$ cat src/rtl/isa_burst_reader.sv
// Instruction-fetch DDR read engine: turns a cache fill request into one or more
// DDR bursts of at most MAX_BURST beats and streams one instruction per beat back.
module isa_burst_reader #(
  parameter int DDR_ADDR_WIDTH = 28,
  parameter int DDR_DATA_WIDTH = 64,
  parameter int ISA_WIDTH      = 30,
  parameter int MAX_BURST      = 64,
  parameter int ADDR_STEP      = 8
) (
  input  logic                      clk,
  input  logic                      rst,
  input  logic                      isa_read_req,
  input  logic [DDR_ADDR_WIDTH-1:0] isa_read_addr,
  input  logic [9:0]                isa_read_len,
  output logic [ISA_WIDTH-1:0]      instruction_to_cache,
  output logic                      isa_data_valid,
  output logic [9:0]                rd_cnt_isa,
  output logic                      ddr_rdy,
  output logic [3:0]                state_isa_reader,
  input  logic                      ddr_init_done,
  output logic                      rd_burst_req,
  output logic [DDR_ADDR_WIDTH-1:0] rd_burst_addr,
  output logic [9:0]                rd_burst_len,
  input  logic [DDR_DATA_WIDTH-1:0] rd_burst_data,
  input  logic                      rd_burst_data_valid,
  input  logic                      rd_burst_finish
);

  localparam logic [3:0] ST_IDLE  = 4'd1;
  localparam logic [3:0] ST_BURST = 4'd2;
  localparam logic [3:0] ST_GAP   = 4'd3;
  localparam logic [3:0] ST_DONE  = 4'd4;

  localparam logic [9:0]                MAX_LEN = 10'(MAX_BURST);
  localparam logic [DDR_ADDR_WIDTH-1:0] STEP    = DDR_ADDR_WIDTH'(ADDR_STEP);

  logic [3:0]                state_reg, state_next;
  logic [DDR_ADDR_WIDTH-1:0] cur_addr_reg, cur_addr_next;
  logic [9:0]                remaining_reg, remaining_next;
  logic [9:0]                beats_reg;
  logic [9:0]                cnt_reg;
  logic [9:0]                len_next;
  logic                      accept;
  logic                      beat_ok;

  assign state_isa_reader = state_reg;
  assign rd_cnt_isa       = cnt_reg;

  // Upper DDR data bits carry nothing for the instruction path.
  generate
    if (DDR_DATA_WIDTH > ISA_WIDTH) begin : g_unused_data
      logic unused_data_bits;
      assign unused_data_bits = ^rd_burst_data[DDR_DATA_WIDTH-1:ISA_WIDTH];
    end
  endgenerate

  always_comb begin
    state_next     = state_reg;
    cur_addr_next  = cur_addr_reg;
    remaining_next = remaining_reg;
    accept         = 1'b0;
    case (state_reg)
      ST_IDLE: begin
        if (isa_read_req && ddr_init_done) begin
          accept         = 1'b1;
          cur_addr_next  = isa_read_addr;
          remaining_next = isa_read_len;
          state_next     = (isa_read_len == 10'd0) ? ST_DONE : ST_BURST;
        end
      end
      ST_BURST: begin
        if (rd_burst_finish) begin
          remaining_next = remaining_reg - rd_burst_len;
          cur_addr_next  = cur_addr_reg + DDR_ADDR_WIDTH'(rd_burst_len) * STEP;
          state_next     = (remaining_next == 10'd0 || !isa_read_req) ? ST_DONE : ST_GAP;
        end
      end
      ST_GAP:  state_next = isa_read_req ? ST_BURST : ST_DONE;
      ST_DONE: if (!isa_read_req) state_next = ST_IDLE;
      default: state_next = ST_IDLE;
    endcase
  end

  assign len_next = (remaining_next < MAX_LEN) ? remaining_next : MAX_LEN;

  // Overrun beats past the requested burst length are never counted or delivered.
  assign beat_ok = (state_reg == ST_BURST) && rd_burst_data_valid && (beats_reg < rd_burst_len);

  always_ff @(posedge clk or negedge rst) begin
    if (!rst) begin
      state_reg            <= ST_IDLE;
      cur_addr_reg         <= '0;
      remaining_reg        <= '0;
      beats_reg            <= '0;
      cnt_reg              <= '0;
      instruction_to_cache <= '0;
      isa_data_valid       <= 1'b0;
      ddr_rdy              <= 1'b0;
      rd_burst_req         <= 1'b0;
      rd_burst_addr        <= '0;
      rd_burst_len         <= '0;
    end else begin
      state_reg     <= state_next;
      cur_addr_reg  <= cur_addr_next;
      remaining_reg <= remaining_next;
      beats_reg     <= (state_reg == ST_BURST) ? beats_reg + {9'd0, beat_ok} : 10'd0;

      if (accept)
        cnt_reg <= '0;
      else if (beat_ok && cnt_reg != 10'h3FF)
        cnt_reg <= cnt_reg + 10'd1;

      isa_data_valid <= beat_ok;
      if (beat_ok)
        instruction_to_cache <= rd_burst_data[ISA_WIDTH-1:0];

      // Burst address/length are loaded on entry to BURST and stay put through it.
      rd_burst_req <= (state_next == ST_BURST);
      if (state_next == ST_BURST) begin
        rd_burst_addr <= cur_addr_next;
        rd_burst_len  <= len_next;
      end

      ddr_rdy <= (state_next == ST_IDLE) && ddr_init_done;
    end
  end

endmodule
$ cat config.mk
export PLATFORM = asap7
export DESIGN_NAME = isa_burst_reader
export DESIGN_NICKNAME = d
export VERILOG_FILES = /design/src/rtl/isa_burst_reader.sv
export SDC_FILE = /design/constraint.sdc
export NUM_CORES = 1
export LEC_CHECK = 0
export BUFFER_PORTS_ARGS = -buffer_cell BUFx3_ASAP7_75t_R
export CAP_MARGIN = 20
export CELL_PAD_IN_SITES_DETAIL_PLACEMENT = 0
export CELL_PAD_IN_SITES_GLOBAL_PLACEMENT = 2
export CORE_ASPECT_RATIO = 2
export CORE_MARGIN = 3
export CORE_UTILIZATION = 30
export CORNER = WC
export CTS_CLUSTER_SIZE = 16
export DETAILED_ROUTE_END_ITERATION = 12
export PLACE_DENSITY = 0.73
export SLEW_MARGIN = 20
export SYNTH_ARGS = -nofsm -noshare
export SYNTH_HDL_FRONTEND = slang
export SYNTH_SLANG_ARGS = --single-unit
$ cat constraint.sdc
# times in ps, capacitances in fF
create_clock -name clk -period 800 [get_ports clk]
set_clock_uncertainty 20 [all_clocks]
set_input_delay 160 -clock clk [delete_from_list [all_inputs] [get_ports clk]]
set_output_delay 160 -clock clk [all_outputs]
set_load 1 [all_outputs]
==> results.md <==
- The die covers 646 sq um.
- The post-detailed-route count of antenna-violating nets is 0.
- The summed instance area of the synthesized netlist is 110 sq um.
- The number of distinct library cells after synthesis is 49.
- The initialized floorplan defines 99 standard-cell rows.
- Of all nets on the critical path, the largest fanout is 40.
- From synthesis to final layout, the design area changed by 26.9%.
- The number of hold violations in the final report was 0.
- STA classifies the critical path endpoint as a flip-flop.
- The H-tree depth reported by CTS is 4.
- Measured on the finished design, the core utilization comes to 0.387.
- Hold repair after CTS inserted 0 buffers.
- The critical path's largest stage delay is 117 ps.
- The post-CTS repair timing setup buffer count is 0.
- Summing all flip-flop and latch instances after layout gives 48.9 sq um.
- The fmax is 1.39 GHz.
- In the routed layout, each cell is associated on average with a via count of 6.30.
- The number of cells on the worst hold path is 2.
- Counting every sink on the clock net gives 129.
- The total length of routed M4 wires is 345 um.
- The final-report max-slew violation count is 0.
- The M3 wirelength from detailed routing is 1.46 mm.
- The global route total overflow is 0.
- The number of maximum-capacitance violations is 0.
- The share of final-layout standard cells stronger than drive strength 1 is 0.321.
- In the routed design, unresolved DRC markers number 0.
- The run finished with clean final reports.
- The y dimension of the die is 33.1 um.
- The post-placement cell area is 132 sq um.
- For the final routed database, the setup TNS stands at 0 ps.
- The number of antenna cells inserted is 0.
- At the worst endpoint, the required time is 878 ps.
- The peak ir drop on the vdd network is 0.00162 V.
- In this run the worst hold path is classified as in2reg.
- For the pin with the worst max-slew slack, the measured transition is 204 ps.
- The worst slew margin relative to its limit is 0.361.
- The share of the Yosys chip area taken by registers is 0.445.
- In this run, CTS created clock tree buffers numbering 17.
- The later-pin clock latency in the skew report is 116 ps.
- The clock tree root buffer cell is BUFx8_ASAP7_75t_R.
- The smallest hold slack is 52.0 ps.
- TritonCTS built the clock tree.
- From left edge to right edge, the die measures 19.5 um.
- The critical path goes through INVx1 -> AND3x1 -> AND5x1 -> AND3x1 -> AO32x2 -> BUFx3 -> NOR2x1 -> AO21x1.
- The final setup violation count is 0.
- In the finished design, the share of the clock period the worst path needs comes to 0.897.
- The number of cells on the worst reg-to-reg path is 8.
- The wire length the detailed router placed on M2 is 1.08 mm.
- The first TritonRoute pass finished after 4 iterations.
- The reported leakage power is 1.39 uW.
- The overall global routing resource usage is 0.0555.
- The via count of the first global-routing pass is 7425.
- At the worst endpoint, the arrival time is 796 ps.
- The post-layout net count is 1173.
- Setup repair after global routing left no endpoint under its margin.
- Dividing the detail-routed wire length by the instance count gives 2.37 um.
- The largest net degree at the start of global routing is 62.
- The most frequent cell on the critical path is AND3x1_ASAP7_75t_R.
- In the post-route analysis, the smallest setup slack over all paths is 82.2 ps.
- For this design the top-level I/O count stands at 193.
- The region available for standard cell placement spans 361 sq um.
- In this run, the number of DRC markers left after iteration 0 of detailed routing was 174.
- Once the clock tree was built, the resizer swapped 0 gates to a different size.
- Summing all non-filler instances in the final layout gives an area of 139 sq um.
- Synthesis inferred 129 register bits.
- The register with the most flip-flops in the layout has 30 of them.
- The routed layout has 8026 vias.
- The nature of the critical path startpoint is a flip-flop.
- Timing analysis after detailed placement gives a worst setup slack of 91.5 ps.
- The starting utilization of the core area is 0.305.
- The class of the most critical setup path is reg2reg.
- The share of synthesized flip-flops with an asynchronous set or reset is 1.00.
- The total wirelength of the detailed-routed design is 3.01 mm.
- The average cell area after synthesis is 0.138 sq um.
- The weighted congestion at the end of routability-driven global placement is 0.527.
- The first-pass GRT wire length is 4.46 mm.
- For this run, the number of Yosys warnings is 1.
- Counting every instance in the synthesized netlist gives 794.
- For this run, the leading register cell type out of synthesis is DFFASRHQNx1_ASAP7_75t_R.
- For this design, the slowest cell found on the critical path is DFFASRHQNx1_ASAP7_75t_R.
- Power spread over the standard cell area amounts to 6720 mW/mm^2.
- The number of buffers added on ports is 154.
- The clock passes through at most 2 buffers.
- The total area of multi-input combinational cells is 50.3 sq um.
- The minimum clock period is 718 ps.
- The half-perimeter wire length of the detailed placement result is 2.38 mm.
- The fill cell instance count of the final layout is 1897.
- After clock tree synthesis, the clock-pin slew on the worst setup and hold paths is 20 ps.
-- cell families (layout without fill, tap and decap cells) --
group	count (synthesis)	in the layout	synth area share
adder cells (fa/ha/maj)	9	9	0.0121
buffers and inverters	195	345	0.0967
AO/OA/AOI/OAI	208	208	0.210
AND/OR/NAND/NOR	221	221	0.191
XOR/XNOR	30	30	0.0444
flip-flops	129	129	0.445
other	2	133	0.000796
-- layout make-up --
| type | instances | share of cell area |
|---|---|---|
| multi-input combinational | 468 | 0.361 |
| sequential | 129 | 0.351 |
| timing repair buffer | 173 | 0.108 |
| inverter | 141 | 0.0446 |
| tie | 133 | 0.0417 |
| tap | 198 | 0.0414 |
| clock buffer | 18 | 0.0395 |
| clock inverter | 13 | 0.0135 |
-- cell usage in the layout (no fill, tap or decap), types with 11 or more instances in the layout --
cell                       n
INVx1_ASAP7_75t_R        137
OA211x2_ASAP7_75t_R       12
AO221x1_ASAP7_75t_R       14
XNOR2x2_ASAP7_75t_R       20
NAND2x1_ASAP7_75t_R       47
BUFx2_ASAP7_75t_R         15
AO32x1_ASAP7_75t_R        13
OR2x2_ASAP7_75t_R         11
BUFx3_ASAP7_75t_R        154
OR4x1_ASAP7_75t_R         15
AND3x1_ASAP7_75t_R        22
DFFASRHQNx1_ASAP7_75t_R  129
OR3x1_ASAP7_75t_R         25
AO21x1_ASAP7_75t_R        77
OAI21x1_ASAP7_75t_R       16
NOR2x1_ASAP7_75t_R        47
TIEHIx1_ASAP7_75t_R      129
AND2x2_ASAP7_75t_R        26
BUFx16f_ASAP7_75t_R       16
OA21x2_ASAP7_75t_R        36
-- worst max-delay path, delay by kind of cell, from the launching register on --
family / cells / cell delay [ps]
flops: 1 / 117
simple gates: 4 / 256
buf+inv: 2 / 159
compound gates: 2 / 129
-- layer usage --
metal / share of wire / global-route usage / up-vias
M1: - / - / 3041
M2: 0.36 / 0.105 / 4530
M3: 0.49 / 0.112 / 376
M4: 0.11 / 0.0325 / 79
M5: 0.041 / 0.0214 / 0
M6: 0 / 0 / 0
M7: 0 / 0 / -
-- path summary, 6_finish.rpt --
kind	startpoint	end	slack (ps)
min in group asynchronous	rst	instruction_to_cache[18]	54
max in group asynchronous	rst	instruction_to_cache[8]	498
max	state_isa_reader[1]	instruction_to_cache[8]	82
min	rd_burst_data[0]	instruction_to_cache[0]	52
max reg2reg	state_isa_reader[1]	instruction_to_cache[8]	82
min reg2reg	beats_reg[8]	beats_reg[8]	67
-- through the flow --
step	power, uW	std cells
5_1_grt	982	1273
3_5_place_dp	745	1242
6_report	937	1273
2_1_floorplan	634	925
3_3_place_gp	744	1242
4_1_cts	950	1273
-- synthesized netlist by cell type, types with 15 or more instances --
cell type                  n  area share
INVx1_ASAP7_75t_R        137       0.055
OAI21x1_ASAP7_75t_R       16       0.017
DFFASRHQNx1_ASAP7_75t_R  129        0.44
AO21x1_ASAP7_75t_R        77       0.061
NOR2x1_ASAP7_75t_R        47       0.037
NAND2x1_ASAP7_75t_R       47       0.037
OA21x2_ASAP7_75t_R        36       0.033
OR4x1_ASAP7_75t_R         15       0.014
BUFx2_ASAP7_75t_R         42       0.028
AND2x2_ASAP7_75t_R        26       0.021
XNOR2x2_ASAP7_75t_R       20       0.029
OR3x1_ASAP7_75t_R         25       0.020
AND3x1_ASAP7_75t_R        22       0.018
-- power by group --
| group | switching [uW] | leakage (uW) | internal [uW] | total [uW] |
|---|---|---|---|---|
| combinational | 206 | 0.954 | 239 | 446 |
| clock | 77.2 | 0.141 | 123 | 201 |
| sequential | 59.1 | 0.295 | 231 | 291 |
| total | 342 | 1.39 | 594 | 937 |
No activity file was read; power rests on OpenSTA's default activity.
